[config.mk]
export PLATFORM = ihp-sg13g2
export DESIGN_NAME = morse_scheduler_flat
export DESIGN_NICKNAME = d
export VERILOG_FILES = /design/src/rtl/morse_scheduler_if.sv /design/src/rtl/morse_scheduler.sv /design/src/flat_wrapper.sv
export SDC_FILE = /design/constraint.sdc
export NUM_CORES = 1
export LEC_CHECK = 0
export ABC_AREA = 0
export BUFFER_PORTS_ARGS = -buffer_cell sg13g2_buf_2
export CORE_ASPECT_RATIO = 2
export CORE_MARGIN = 17
export CORE_UTILIZATION = 44
export CTS_CLUSTER_SIZE = 6
export DETAILED_ROUTE_END_ITERATION = 7
export PLACE_DENSITY = 0.71
export SYNTH_ARGS = -nofsm -noshare
export SYNTH_HDL_FRONTEND = slang
export SYNTH_SLANG_ARGS = --single-unit
[constraint.sdc]
create_clock -name clk_i -period 2 [get_ports clk_i]
set_clock_uncertainty 0.15 [all_clocks]
set_input_delay 0.1 -clock clk_i [delete_from_list [all_inputs] [get_ports clk_i]]
set_output_delay 0.1 -clock clk_i [all_outputs]
set_load 0.01 [all_outputs]
[src/rtl/morse_scheduler_if.sv]
// morse_scheduler_if: UART-side and generator-side signals of the
// character scheduler; slave = scheduler, master = surrounding logic.
interface morse_scheduler_if #(
  parameter int WORD_BITS = 8
);
  logic [WORD_BITS-1:0] rx_data_i;
  logic                 rx_done_i;
  logic                 flush_i;
  logic [WORD_BITS-1:0] gen_ascii_o;
  logic                 gen_en_o;
  logic                 gen_done_i;
  logic [WORD_BITS-1:0] cur_char_o;
  logic                 busy_o;
  logic                 fifo_empty_o;
  logic                 fifo_full_o;
  logic                 drop_o;

  modport slave (
    input  rx_data_i, rx_done_i, flush_i, gen_done_i,
    output gen_ascii_o, gen_en_o, cur_char_o, busy_o,
    output fifo_empty_o, fifo_full_o, drop_o
  );

  modport master (
    output rx_data_i, rx_done_i, flush_i, gen_done_i,
    input  gen_ascii_o, gen_en_o, cur_char_o, busy_o,
    input  fifo_empty_o, fifo_full_o, drop_o
  );
endinterface

[src/rtl/morse_scheduler.sv]
// morse_scheduler: byte FIFO + issue/gap FSM feeding the morse generator.
// Optional MORSE_SCHED_UPCASE_EN folds lowercase letters to uppercase.
module morse_scheduler #(
  parameter int WORD_BITS      = 8,
  parameter int FIFO_ADDR_BITS = 3,
  parameter int UNIT_CYCLES    = 20_000_000,
  parameter int CHAR_GAP_UNITS = 3,
  parameter int WORD_GAP_UNITS = 7
) (
  input  logic clk_i,
  input  logic reset_ni,
  morse_scheduler_if.slave bus
);
  localparam int DEPTH = 1 << FIFO_ADDR_BITS;
  localparam int AW = FIFO_ADDR_BITS;
  localparam int CW =
    (UNIT_CYCLES > 1) ? $clog2(UNIT_CYCLES) : 1;
  localparam int UW = $clog2(WORD_GAP_UNITS + 1);

  typedef enum logic [1:0] {
    S_IDLE,
    S_ISSUE,
    S_WAIT,
    S_GAP
  } state_t;

  state_t               state;
  logic [WORD_BITS-1:0] mem [DEPTH];
  logic [AW-1:0]        wr_ptr;
  logic [AW-1:0]        rd_ptr;
  logic [AW:0]          count;
  logic [AW:0]          count_nx;
  logic [CW-1:0]        cyc;
  logic [UW-1:0]        units;
  logic [UW-1:0]        gap;
  logic                 flush_pend;
  logic                 pop;
  logic                 push;
  logic [WORD_BITS-1:0] head;
  logic [WORD_BITS-1:0] conv;
  logic                 is_space;
  logic                 printable;

  assign head = mem[rd_ptr];
  assign pop  = (state == S_IDLE) && !bus.fifo_empty_o
             && !bus.flush_i;
  assign push = bus.rx_done_i && !bus.flush_i
             && (!bus.fifo_full_o || pop);

`ifdef MORSE_SCHED_UPCASE_EN
  assign conv =
    (head >= WORD_BITS'(8'h61) && head <= WORD_BITS'(8'h7A))
    ? head - WORD_BITS'(8'h20) : head;
`else
  assign conv = head;
`endif

  assign is_space  = conv == WORD_BITS'(8'h20);
  assign printable = conv >= WORD_BITS'(8'h21)
                  && conv <= WORD_BITS'(8'h7E);

  // Next occupancy from the push/pop pair.
  always_comb begin
    count_nx = count;
    unique case ({push, pop})
      2'b10:   count_nx = count + 1'b1;
      2'b01:   count_nx = count - 1'b1;
      default: count_nx = count;
    endcase
  end

  // Queue storage; contents need no reset.
  always_ff @(posedge clk_i) begin
    if (push) mem[wr_ptr] <= bus.rx_data_i;
  end

  // Pointers, occupancy, registered flags and overflow pulse.
  always_ff @(posedge clk_i or negedge reset_ni) begin
    if (!reset_ni) begin
      wr_ptr           <= '0;
      rd_ptr           <= '0;
      count            <= '0;
      bus.fifo_empty_o <= 1'b1;
      bus.fifo_full_o  <= 1'b0;
      bus.drop_o       <= 1'b0;
    end else begin
      bus.drop_o <= bus.rx_done_i && !bus.flush_i
                 && bus.fifo_full_o && !pop;
      if (bus.flush_i) begin
        wr_ptr           <= '0;
        rd_ptr           <= '0;
        count            <= '0;
        bus.fifo_empty_o <= 1'b1;
        bus.fifo_full_o  <= 1'b0;
      end else begin
        if (push) wr_ptr <= wr_ptr + 1'b1;
        if (pop)  rd_ptr <= rd_ptr + 1'b1;
        count            <= count_nx;
        bus.fifo_empty_o <= count_nx == '0;
        bus.fifo_full_o  <= count_nx == (AW+1)'(DEPTH);
      end
    end
  end

  // Issue / handshake / gap sequencer with registered outputs.
  always_ff @(posedge clk_i or negedge reset_ni) begin
    if (!reset_ni) begin
      state           <= S_IDLE;
      cyc             <= '0;
      units           <= '0;
      gap             <= '0;
      flush_pend      <= 1'b0;
      bus.gen_ascii_o <= '0;
      bus.gen_en_o    <= 1'b0;
      bus.cur_char_o  <= '0;
      bus.busy_o      <= 1'b0;
    end else begin
      bus.gen_en_o <= 1'b0;
      unique case (state)
        S_IDLE: begin
          if (pop) begin
            unique case (1'b1)
              is_space: begin
                bus.cur_char_o <= conv;
                gap            <= UW'(WORD_GAP_UNITS);
                cyc            <= '0;
                units          <= '0;
                state          <= S_GAP;
                bus.busy_o     <= 1'b1;
              end
              printable: begin
                bus.gen_ascii_o <= conv;
                bus.cur_char_o  <= conv;
                bus.gen_en_o    <= 1'b1;
                state           <= S_ISSUE;
                bus.busy_o      <= 1'b1;
              end
              default: ;
            endcase
          end
        end
        S_ISSUE: begin
          if (bus.flush_i) begin
            state      <= S_IDLE;
            bus.busy_o <= 1'b0;
            cyc        <= '0;
            units      <= '0;
          end else begin
            state <= S_WAIT;
          end
        end
        S_WAIT: begin
          if (bus.flush_i) flush_pend <= 1'b1;
          if (bus.gen_done_i) begin
            flush_pend <= 1'b0;
            if (flush_pend || bus.flush_i) begin
              state      <= S_IDLE;
              bus.busy_o <= 1'b0;
            end else begin
              gap   <= UW'(CHAR_GAP_UNITS);
              cyc   <= '0;
              units <= '0;
              state <= S_GAP;
            end
          end
        end
        S_GAP: begin
          if (bus.flush_i) begin
            state      <= S_IDLE;
            bus.busy_o <= 1'b0;
            cyc        <= '0;
            units      <= '0;
          end else if (cyc == CW'(UNIT_CYCLES - 1)) begin
            cyc <= '0;
            if (units + UW'(1) == gap) begin
              units      <= '0;
              state      <= S_IDLE;
              bus.busy_o <= 1'b0;
            end else begin
              units <= units + UW'(1);
            end
          end else begin
            cyc <= cyc + CW'(1);
          end
        end
        default: begin
          state      <= S_IDLE;
          bus.busy_o <= 1'b0;
        end
      endcase
    end
  end
endmodule

[src/flat_wrapper.sv]
// flat-port wrapper written by rule: the top's interface ports become plain ports
module morse_scheduler_flat 
#(
  parameter int WORD_BITS      = 8,
  parameter int FIFO_ADDR_BITS = 3,
  parameter int UNIT_CYCLES    = 20_000_000,
  parameter int CHAR_GAP_UNITS = 3,
  parameter int WORD_GAP_UNITS = 7
)
  (clk_i, reset_ni, bus_rx_data_i, bus_rx_done_i, bus_flush_i, bus_gen_done_i, bus_gen_ascii_o, bus_gen_en_o, bus_cur_char_o, bus_busy_o, bus_fifo_empty_o, bus_fifo_full_o, bus_drop_o);
  morse_scheduler_if #(.WORD_BITS(WORD_BITS)) bus_i ();
  input  logic clk_i;
  input  logic reset_ni;
  input wire logic [$bits(bus_i.rx_data_i)-1:0] bus_rx_data_i;
  input wire logic [$bits(bus_i.rx_done_i)-1:0] bus_rx_done_i;
  input wire logic [$bits(bus_i.flush_i)-1:0] bus_flush_i;
  input wire logic [$bits(bus_i.gen_done_i)-1:0] bus_gen_done_i;
  output wire logic [$bits(bus_i.gen_ascii_o)-1:0] bus_gen_ascii_o;
  output wire logic [$bits(bus_i.gen_en_o)-1:0] bus_gen_en_o;
  output wire logic [$bits(bus_i.cur_char_o)-1:0] bus_cur_char_o;
  output wire logic [$bits(bus_i.busy_o)-1:0] bus_busy_o;
  output wire logic [$bits(bus_i.fifo_empty_o)-1:0] bus_fifo_empty_o;
  output wire logic [$bits(bus_i.fifo_full_o)-1:0] bus_fifo_full_o;
  output wire logic [$bits(bus_i.drop_o)-1:0] bus_drop_o;
  assign bus_i.rx_data_i = bus_rx_data_i;
  assign bus_i.rx_done_i = bus_rx_done_i;
  assign bus_i.flush_i = bus_flush_i;
  assign bus_i.gen_done_i = bus_gen_done_i;
  assign bus_gen_ascii_o = bus_i.gen_ascii_o;
  assign bus_gen_en_o = bus_i.gen_en_o;
  assign bus_cur_char_o = bus_i.cur_char_o;
  assign bus_busy_o = bus_i.busy_o;
  assign bus_fifo_empty_o = bus_i.fifo_empty_o;
  assign bus_fifo_full_o = bus_i.fifo_full_o;
  assign bus_drop_o = bus_i.drop_o;
  morse_scheduler #(.WORD_BITS(WORD_BITS), .FIFO_ADDR_BITS(FIFO_ADDR_BITS), .UNIT_CYCLES(UNIT_CYCLES), .CHAR_GAP_UNITS(CHAR_GAP_UNITS), .WORD_GAP_UNITS(WORD_GAP_UNITS)) u_core (.clk_i(clk_i), .reset_ni(reset_ni), .bus(bus_i));
endmodule
; ---- Word-level counts from Yosys, hierarchy flattened
; Memories as Yosys holds them, arrays and structs flattened.
; Index checks and enable logic that the tools add are counted.
[totals]
out_inout_bits = 21
register_bits = 65
mem_bits_rw = 64
memories = 1
in_bits = 13
wordCells = 126
[memory_table]
columns = memory, words, word_bits, rd, rd_ports_with_merged_regs, write_ports, line
row1 = u_core.mem, 8, 8, 1, 0, 1, morse_scheduler.sv:28  ; logic [WORD_BITS-1:0] mem [DEPTH];
[classes]
reduce_logical = 28
eq_ne = 19
n_lt_le_gt_ge = 2
n_addsub = 6
n_mux = 55
[op_table]
columns = operator, n
row1 = 25-bit 2-to-1 mux, 7
row2 = 25-bit case mux with 4 select lines, 1
row3 = 3-bit 2-to-1 mux, 16
row4 = "25-bit by 1-bit adder with 25-bit output, second input constant", 1
row5 = "25-bit equality test, second input constant", 1
row6 = 1-bit 2-to-1 mux, 17
row7 = 5-bit AND reduction, 3
row8 = 2-bit 2-to-1 mux, 7
row9 = 3-bit case mux with 4 select lines, 1
row10 = "3-bit by 1-bit adder with 3-bit output, second input constant", 3
row11 = "8-bit by 6-bit equality test with 1-bit output, second input constant", 1
row12 = "8-bit by 6-bit greater-or-equal comparator with 1-bit output, second input constant", 1
row13 = "8-bit by 7-bit <= comparator with 1-bit output, second input constant", 1
row14 = "2-bit != test, second input constant", 4
row15 = 2-bit case mux with 4 select lines, 1
row16 = 4-bit case mux with 2 select lines, 1
row17 = 2-bit nonzero test, 4
row18 = 1-bit logical AND, 7
row19 = 7-bit AND reduction, 1
row20 = "2-bit equality test, second input constant", 3
row21 = "2-bit by 1-bit != test with 1-bit output, second input constant", 3
row22 = "3-bit by 2-bit != test with 1-bit output, second input constant", 2
row23 = 3-bit case mux with 2 select lines, 1
row24 = 3-bit AND reduction, 2
row25 = 16 further kinds, 21

; ---- Depth between registers and ports, before layout
; Gate-level depths: netlist of the first run.
[depth]
ltp_word = 9
depth_mapped = 10
ltp_nobuf = 6

; ---- Worst setup path before layout of the first run
; Ideal clock, no wire load.
[synth_timing]
kind = register to register
from = reg u_core.rd_ptr[0]
to = reg, netlist name u_core.bus.gen_ascii_o[3]
n_path_buf = 4
setup_time_ps = 122
setup_slack_ps = 317
arrival_time_ps = 1411
path_stages_with_launch = 11
cell_sequence = dfrbpq_1 buf_16 buf_16 mux4_1 mux2_2 and3_1 a221oi_1 buf_2 and2_2 buf_8 mux2_1
[synth_between]
elab_chain_cells = 4
[synth_lines]
columns = element, line
row1 = start: declaration, morse_scheduler.sv:30  ; logic [AW-1:0] rd_ptr;
row2 = start signal: assignment, morse_scheduler.sv:97  ; if (pop) rd_ptr <= rd_ptr + 1'b1;
row3 = memory read 8 x 8 bit *, -
row4 = 8-bit by 6-bit greater-or-equal comparator with 1-bit output / 8-bit by 7-bit <= comparator with 1-bit output (equally long branches), "morse_scheduler.sv:59, morse_scheduler.sv:60"
row5 = 1-bit logical AND, morse_scheduler.sv:60  ; && conv <= WORD_BITS'(8'h7E);
row6 = 3-bit AND reduction (no line), -
; Every way passes the cells marked *; elsewhere a longest branch is shown, timed or not.
; A chain may end at the register's enable or synchronous reset.

; ---- Final worst setup path of the first run
[layout_timing]
from = reg u_core.rd_ptr[0]
to = reg u_core.cyc[8]
[layout_between]
elab_chain_cells = 4
[layout_lines]
columns = element, line
row1 = memory read 8 x 8 bit, -
row2 = 8-bit by 6-bit equality test with 1-bit output, morse_scheduler.sv:58  ; assign is_space = conv == WORD_BITS'(8'h20);
row3 = 2-bit by 1-bit != test with 1-bit output (no line), -
row4 = 5-bit AND reduction (no line), -
row5 = end signal: assignment, morse_scheduler.sv:183  ; cyc <= cyc + CW'(1);
row6 = end: declaration, morse_scheduler.sv:33  ; logic [CW-1:0] cyc;
; No other way between the ends.

==> flow_metrics.tcl, run 1 <==
set metrics [dict create \
    vias 4722 \
    hold_slack_ns 0.146 \
    ys_ff_latch 128 \
    grt_max_degree 17 \
    vias_per_cell 6.41 \
    place_inst 672 \
    grt_pass1_vias 4855 \
    crit_path_start "u_core.rd_ptr[0]" \
    synthSimpleGateAreaFrac_pct 13.0 \
    synthTopCellsByArea "dfrbpq_1 54%, mux2_1 12%, mux4_1 5.3%, o21ai_1 2.8%, nand3_1 2.6%" \
    rows 60 \
    p_leak_nw 849 \
    drt.antenna.violating_nets 0 \
    drt-initial-drc-count 337 \
    synthFlopType "dfrbpq_1" \
    setup_viol 0 \
    die-area_mm2 0.0392 \
    crit_end "u_core.cyc[8]" \
    max_freq_mhz 528 \
    worst_pin_slew_ns 0.376 \
    die_h_um 264 \
    drc 0 \
    slew_headroom_pct 85.0 \
    hpwl_mm 15.7 \
    hp-class "flop to flop" \
    insertion_delay_ns 0.36 \
    instances_no_fill 737 \
    cts_tree "done" \
    ys_warn_count 1 \
    gp_congestion 0.481 \
    cp-end-kind "flop" \
    synth_xor_area_share_pct 2.00 \
    power_density_mw_per_mm2 664 \
    r2r_cells 9 \
    finish.net_count 752 \
    n_tap_cell 0 \
    crit_path_start_kind "flop" \
    worst-path-max-fanout 7 \
    synth_common_cells "128 x dfrbpq_1, 75 x mux2_1, 41 x inv_1" \
    yosysSeqAreaShare_pct 54.1 \
    antenna_found_initial 0 \
    netlist_area_mm2 0.0116 \
    synth_comb_area_leader "multiplexers" \
    synthCells 578 \
    arrival_ns 1.98 \
    first_pass_iters 4 \
    detail_route.wl_per_cell_um 28.5 \
    synth_mux_area_share_pct 17.2 \
    io_pins 34 \
    syn_to_final_growth_pct 20.6 \
    coreArea_mm2 0.0259 \
    rrSetupSlack_ns 0.11 \
    syn_avg_cell_area_um2 20.1 \
    tns_ns 0 \
    cts_num_sinks 128 \
    final_layout_size_suffix_gt1_share_pct 13.0 \
    wl_mm 21.0 \
    n_antenna_cell 0 \
    die_w_um 149 \
    post-route-period-util_pct 94.7 \
    rsz0062_at_grt "false" \
    finalHoldViolCount 0 \
    layout_min_cycle_time_ns 1.89 \
    violations "max-fanout violations" \
    slew_violations 0 \
    grt_overflow 0 \
    grt_usage_pct 7.57 \
    portBuffers 33 \
    ys_types 36 \
    cts_made_buffers 49 \
    p_total_mw 9.28 \
    synth.most_common_cell "dfrbpq_1" \
    critPathKind "flop to flop" \
    floorplan.initialDensity_pct 44.8 \
    drv_cap 0 \
    synth_compound_area_share_pct 7.10 \
    ir_worst_vdd_v 0.00930 \
    yosys.area.top_type "dfrbpq_1" \
    clk_pin_slew_ns 0.02 \
    drv_fanout 1 \
    clk_path_buf_depth 3 \
    grt_pass1_wl_mm 33.1 \
    yosys.area.top_type_share_pct 54.1 \
    r2r_start "u_core.rd_ptr[0]" \
    critPathRequiredTime_ns 2.09 \
    root_buffer "buf_8" \
    htreeDepth 5 \
    status "complete, but fails checks" \
    reg2reg_to "u_core.cyc[8]" \
]
## metrics by stage
stage,worst slack (ns),utilization [%],area (um2)
final,0.106,54.0,14000
after global routing,0.00462,54.0,14000
after CTS,0.113,53.9,14000
after detailed placement,0.121,47.2,12200
after global placement,0.170,47.2,12200
after floorplan,0.317,-,12100
## power breakdown
| part | internal, mW | switching (mW) |
|---|---|---|
| sequential | 4.21 | 0.276 |
| clock | 2.37 | 0.961 |
| combinational | 0.801 | 0.668 |
## cells in the final DEF (no fill, tap or decap), drive strengths merged, types with 3 or more instances in the layout
master,netlist,routed
and4,3,3
nand3b,5,5
mux2,76,76
nand2,32,32
a21oi,27,27
xnor2,9,9
tiehi,1,64
nor2b,7,7
xor2,7,7
dfrbpq,128,128
a22oi,12,12
and2,10,10
mux4,16,16
buf,50,132
nor4,7,7
dlygate4sd3,0,14
or2,7,7
nand3,33,33
nand2b,8,8
o21ai,36,36
nor3,5,5
inv,41,41
a221oi,4,4
a21o,5,5
nor2,33,33
nand4,10,10
## layout make-up
cell class / count / area (um2)
clock buffers: 49 / 1500
multi-input cells: 358 / 4560
repair buffers: 97 / 965
tie cells: 64 / 464
inverters: 41 / 223
fillers: 1347 / 11900
flip-flops and latches: 128 / 6270
## how the worst min path moves through the flow
stage,startpoint,endpoint,slack [ns],depth (start not counted)
floorplan,bus_gen_done_i,u_core.flush_pend,0.02,1
global placement,bus_gen_done_i,u_core.flush_pend,0.12,2
detailed placement,bus_gen_done_i,u_core.flush_pend,0.13,2
CTS,u_core.bus.cur_char_o[7],u_core.bus.cur_char_o[7],0.15,1
global route,u_core.bus.cur_char_o[0],u_core.bus.cur_char_o[0],0.16,2
finish,u_core.bus.cur_char_o[7],u_core.bus.cur_char_o[7],0.15,1
## per-layer routing
metal / global-route usage, % / vias to the layer above / wire (um)
Metal1: - / 2387 / -
Metal3: 9.76 / 128 / 7710
Metal4: 0.0802 / 0 / 796
Metal2: 21.7 / 2207 / 12500
Metal5: 0 / - / 0
## what timing repair did
action | in CTS | in global routing
hold buffers | 14 | 0
endpoints found under the setup margin | 0 | 5
setup buffers | 0 | 2
endpoints found under the hold margin | 87 | 0
resized for setup | 0 | 1
## cells by family (layout without fill, tap and decap cells)
kind of cell	Yosys count	count (layout)
AO/OA/AOI/OAI	84	84
XOR/XNOR	16	16
buffers and inverters	91	187
flip-flops	128	128
multiplexers	92	92
other	1	64
AND/OR/NAND/NOR	166	166
## critical path, stage by stage (launching register included)
cell	delay, ns
dfrbpq_1	0.28
buf_8	0.15
mux4_1	0.23
mux2_1	0.18
nor4_2	0.17
nand4_1	0.11
buf_1	0.14
buf_1	0.15
a22oi_1	0.13
o21ai_1	0.09
## registers in the layout, summed over array words and instances (netlist names), 2 cells and up
name and count:
u_core.bus.gen_ascii_o 8, u_core.count 4, u_core.units 3, u_core.gap 2, u_core.state 2, u_core.cyc 25, u_core.mem 64, u_core.wr_ptr 3
u_core.bus.cur_char_o 8, u_core.rd_ptr 3
(Power assumes the default switching activity.)
==> run 2, diff against run 1 <==
Settings changed: PLACE_DENSITY 0.71 to 0.63.
==> run 2 against run 1 <==
- the flow still finishes with violations (max-fanout violations)
- largest cell class unchanged
- worst setup slack improved by 0.030 ns
- final cell count increased by 0.14%
- largest power group unchanged
- via count shrank 0.34%
==> flow_metrics.tcl, run 2 (synthesis gave the netlist of run 1 again) <==
set metrics [dict create \
    status "complete, but fails checks" \
    violations "max-fanout violations" \
    die-area_mm2 0.0392 \
    rows 60 \
    post-route-period-util_pct 93.2 \
    slew_headroom_pct 82.0 \
    fin_area_mm2 0.0140 \
    critPathRequiredTime_ns 2.09 \
    drt.antenna.violating_nets 0 \
    insertion_delay_ns 0.36 \
    vias 4706 \
    root_buffer "buf_8" \
    power_density_mw_per_mm2 664 \
    clk_path_buf_depth 3 \
    n_antenna_cell 0 \
    p_total_mw 9.27 \
    crit_path_start_kind "flop" \
    placed_area_mm2 0.0122 \
    finish.net_count 753 \
    hold_slack_ns 0.135 \
    die_w_um 149 \
    final_layout_size_suffix_gt1_share_pct 13.3 \
    hp-class "flop to flop" \
    cp-end-kind "flop" \
    rsz0062_at_grt "true" \
    cts_num_sinks 128 \
    drv_fanout 1 \
    syn_to_final_growth_pct 20.4 \
    cts_tree "done" \
    drt-initial-drc-count 332 \
    htreeDepth 5 \
    clockPowerShare_pct 35.7 \
    cts_setup_buffers 0 \
    cts_made_buffers 49 \
    first_pass_iters 4 \
    hpwl_mm 16.1 \
    grt_max_degree 17 \
    top_register "u_core.mem" \
    grt_overflow 0 \
    coreArea_mm2 0.0259 \
    vias_per_cell 6.38 \
    gp_congestion 0.489 \
    drv_cap 0 \
    setup_viol 0 \
    antenna_found_initial 0 \
    wl_mm 21.6 \
    p_leak_nw 841 \
    floorplan.initialDensity_pct 44.8 \
    detail_route.wl_per_cell_um 29.3 \
    final_cell_mix "127 x dfrbpq_1, 75 x mux2_1, 64 x tiehi, 43 x buf_1, 41 x inv_1" \
    io_pins 34 \
    share_comb_of_total_power_pct 15.8 \
    swShare_pct 20.6 \
    fill_cells 1379 \
    n_tap_cell 0 \
    final_common_cell "dfrbpq_1" \
    largest_reg_flops 64 \
    worst-path-max-fanout 8 \
    worst_pin_slew_ns 0.452 \
    fin_util_pct 53.9 \
    drc 0 \
    grt_pass1_wl_mm 33.6 \
    clk_pin_slew_ns 0.03 \
    arrival_ns 1.95 \
    ir_worst_vdd_v 0.00877 \
    max_freq_mhz 536 \
    critPathKind "flop to flop" \
    slew_violations 0 \
    p_switching_mw 1.91 \
    grt_usage_pct 7.79 \
    die_h_um 264 \
    top_regs "u_core.mem (64), u_core.cyc (25)" \
    finalHoldViolCount 0 \
    layout_min_cycle_time_ns 1.86 \
    grt_pass1_vias 4789 \
    seq_power_share_pct 48.5 \
    p_int_mw 7.36 \
    portBuffers 33 \
]
[run 2: changes by cell type in the layout (fill, tap and decap cells not counted), sizes merged]
cell         change
dlygate4sd3      -1
buf              +2
[run 2: worst paths after layout]
path	to	slack (ns)	start	cells past startpoint
max	u_core.units[1]	0.14	u_core.rd_ptr[0]	9
min in group asynchronous	u_core.count[3]	0.21	reset_ni	2
max in group asynchronous	u_core.cyc[24]	0.91	reset_ni	4
max reg2reg	u_core.units[1]	0.14	u_core.rd_ptr[0]	9
min	u_core.bus.gen_ascii_o[7]	0.14	u_core.bus.gen_ascii_o[7]	1
min reg2reg	u_core.bus.gen_ascii_o[7]	0.14	u_core.bus.gen_ascii_o[7]	1
[run 2: metrics by stage]
step	setup TNS, ns	setup WS [ns]	instances
floorplan	0	0.317	641
global placement	0	0.0772	676
detailed placement	0	0.0377	676
CTS	0	0.0233	738
global route	-0.0259	-0.0165	738
finish	0	0.136	738
[run 2: power groups by stage]
stage	logic, mW	registers [mW]	clock network [mW]
2_1_floorplan	1.11	4.40	0
3_3_place_gp	1.37	4.52	0
3_5_place_dp	1.42	4.53	0
4_1_cts	1.46	4.51	3.33
5_1_grt	1.60	4.55	3.47
6_report	1.46	4.50	3.31
[run 2: layout make-up]
cell class                      count  area (um2)  area share, %
Multi-Input combinational cell    358        4560           32.7
Timing Repair Buffer               98         936           6.70
Clock buffer                       49        1500           10.8
Sequential cell                   128        6270           44.9
Inverter                           41         223           1.60
Tie cell                           64         464           3.33
[run 2: metal layers]
| layer | vias up | wire length (um) | global-route usage [%] |
|---|---|---|---|
| Metal1 | 2390 | - | - |
| Metal2 | 2186 | 13000 | 22.9 |
| Metal3 | 127 | 7760 | 9.68 |
| Metal4 | 3 | 846 | 0 |
| Metal5 | - | 17 | 0 |
[run 2: timing repair]
item                                   in CTS  in global routing
endpoints found under the hold margin      82                  0
setup endpoints to repair                   0                 35
gates resized for setup                     0                  5
hold buffers                               13                  0
[run 2: worst max-delay path: stages, from the launching register on]
cell      delay (ns)
dfrbpq_2        0.25
buf_1           0.12
mux4_1          0.23
mux2_1          0.17
nor4_2          0.18
nand4_1         0.13
buf_1           0.12
buf_1           0.13
a221oi_1        0.17
o21ai_1         0.08
==> run 3, diff against run 2 <==
Settings changed: ABC_AREA 0 to 1.
==> run 3 against run 2 <==
- the flow still finishes with violations (max-fanout violations)
- non-clock buffer count increased by 31
- clock power about the same
- largest cell class unchanged
- global-route usage increased by 0.43 points
==> flow_metrics.tcl, run 3 <==
set metrics [dict create \
    status "complete, but fails checks" \
    violations "max-fanout violations" \
    ir_worst_vdd_v 0.00820 \
    syn_avg_cell_area_um2 15.0 \
    vias 5675 \
    cts_setup_buffers 0 \
    portBuffers 33 \
    clk_pin_slew_ns 0.02 \
    n_tap_cell 0 \
    share_comb_of_total_power_pct 14.7 \
    synthTopCellsByArea "dfrbpq_1 54%, nand2_1 10%, o21ai_1 8.5%, nand3_1 4.2%, inv_1 4.0%" \
    metal3_length_mm 7.71 \
    critPathRequiredTime_ns 2.08 \
    seqCellArea_mm2 0.00627 \
    wl_metal4_mm 1.32 \
    final_common_cell "nand2_1" \
    grt_max_degree 17 \
    largest_reg_flops 64 \
    ys_ff_latch 128 \
    p_switching_mw 1.85 \
    drt.antenna.violating_nets 0 \
    ys_types 28 \
    die-area_mm2 0.0391 \
    detail_route.wl_per_cell_um 23.2 \
    slew_violations 0 \
    cts_tree "done" \
    arrival_ns 1.95 \
    worst_pin_slew_ns 0.337 \
    antenna_found_initial 0 \
    wl_mm 22.8 \
    drv_fanout 1 \
    drt-initial-drc-count 291 \
    wl_metal2_mm 13.8 \
    hpwl_mm 17.5 \
    root_buffer "buf_8" \
    finish.net_count 999 \
    coreArea_mm2 0.0259 \
    instances_no_fill 984 \
    gp_congestion 0.466 \
    final_cell_mix "159 x nand2_1, 127 x dfrbpq_1, 108 x o21ai_1, 85 x inv_1, 64 x tiehi" \
    seq_power_share_pct 47.1 \
    grt_overflow 0 \
    final_layout_size_suffix_gt1_share_pct 14.7 \
    vias_per_cell 5.77 \
    top_regs "u_core.mem (64), u_core.cyc (25)" \
    die_w_um 149 \
    critPathKind "flop to flop" \
    swShare_pct 21.3 \
    p_int_mw 6.83 \
    grt_pass1_wl_mm 35.7 \
    ys_warn_count 1 \
    htreeDepth 5 \
    floorplan.initialDensity_pct 44.6 \
    hold_slack_ns 0.124 \
    place_inst 920 \
    slew_headroom_pct 86.6 \
    synth.most_common_cell "nand2_1" \
    insertion_delay_ns 0.37 \
    p_total_mw 8.69 \
    setup_viol 0 \
    top_register "u_core.mem" \
    clockPowerShare_pct 38.2 \
    tns_ns 0 \
    synthCells 769 \
    yosysSeqAreaShare_pct 54.2 \
    fill_cells 1440 \
    worst-path-max-fanout 7 \
    drc 0 \
    crit_path_start_kind "flop" \
    post-route-period-util_pct 93.2 \
    io_pins 34 \
    cts_num_sinks 128 \
    first_pass_iters 5 \
    layout_min_cycle_time_ns 1.86 \
    netlist_area_mm2 0.0116 \
    fin_area_mm2 0.0145 \
    synthFlopType "dfrbpq_1" \
    rows 60 \
    placed_area_mm2 0.0127 \
    cp-end-kind "flop" \
    finalHoldViolCount 0 \
    clk_path_buf_depth 3 \
    die_h_um 263 \
    yosys.area.top_type "dfrbpq_1" \
    cts_made_buffers 49 \
    grt_usage_pct 8.22 \
    synth_common_cells "164 x nand2_1, 128 x dfrbpq_1, 108 x o21ai_1" \
    drv_cap 0 \
    yosys.area.top_type_share_pct 54.2 \
    power_density_mw_per_mm2 597 \
    syn_to_final_growth_pct 25.7 \
    p_leak_nw 799 \
    n_antenna_cell 0 \
    grt_pass1_vias 5409 \
    multi_input_area_mm2 0.00454 \
    max_freq_mhz 537 \
    hp-class "flop to flop" \
]
-- run 3: worst max-delay path, stage by stage (launching register included) --
cell and delay (ns):
dfrbpq_1 0.22, buf_1 0.16, nand3_1 0.07, nand2_1 0.05, nor2_1 0.06, nand2_1 0.06
nand2_1 0.05, buf_4 0.10, nand2_1 0.07, nor2_2 0.09, nand2_1 0.09, nor2_2 0.07
nor2b_1 0.05, inv_1 0.05, nand2_2 0.09, inv_4 0.07, buf_8 0.09, a21oi_1 0.06
nor2_1 0.07
-- run 3: metal layers --
metal	global-route usage (%)	part of all wire, %
Metal5	0	0
Metal3	9.89	34
Metal4	0.710	5.8
Metal2	23.8	60
-- run 3: what timing repair did --
| action | CTS | global route |
|---|---|---|
| hold buffers | 15 | 0 |
| setup endpoints to repair | 0 | 46 |
| gates resized for setup | 0 | 19 |
| endpoints found under the hold margin | 77 | 0 |
-- run 3: final timing paths --
| path | endpoint | startpoint | depth (start not counted) | slack, ns |
|---|---|---|---|---|
| min in group asynchronous | u_core.gap[1] | reset_ni | 2 | 0.18 |
| max in group asynchronous | u_core.rd_ptr[1] | reset_ni | 4 | 0.94 |
| worst max register to register | u_core.cyc[4] | u_core.rd_ptr[1] | 18 | 0.14 |
| worst min-delay path | u_core.bus.cur_char_o[7] | u_core.bus.cur_char_o[7] | 1 | 0.12 |
| worst max-delay path | u_core.cyc[4] | u_core.rd_ptr[1] | 18 | 0.14 |
| worst min register to register | u_core.bus.cur_char_o[7] | u_core.bus.cur_char_o[7] | 1 | 0.12 |
-- run 3: layout make-up --
class | instances | area share [%]
multi-input cells | 525 | 31.2
inverters | 89 | 3.41
repair buffers | 129 | 8.66
flip-flops and latches | 128 | 43.1
clock buffers | 49 | 10.3
tie cells | 64 | 3.20
-- run 3: through the flow --
step,setup slack [ns],utilization [%]
after floorplan,0.386,-
after global placement,0.0581,49.1
after detailed placement,0.0189,49.1
after CTS,0.0171,55.9
after global routing,-0.00348,56.1
final,0.136,56.1
-- run 3: power groups by stage --
stage,Sequential (mW),Clock [mW],Combinational [mW]
6_report,4.09,3.32,1.28
3_3_place_gp,4.11,0,1.21
5_1_grt,4.12,3.49,1.43
2_1_floorplan,4.09,0,0.744
4_1_cts,4.09,3.35,1.25
3_5_place_dp,4.12,0,1.21
-- run 3: cells by family (layout without fill, tap and decap cells) --
logic type,after synthesis,after routing,share of synthesized area (%)
simple gates,376,376,26.8
compound gates,140,140,11.0
flops,128,128,54.2
buf+inv,115,267,6.73
xor+xnor,9,9,1.13
other cells,1,64,0.0628
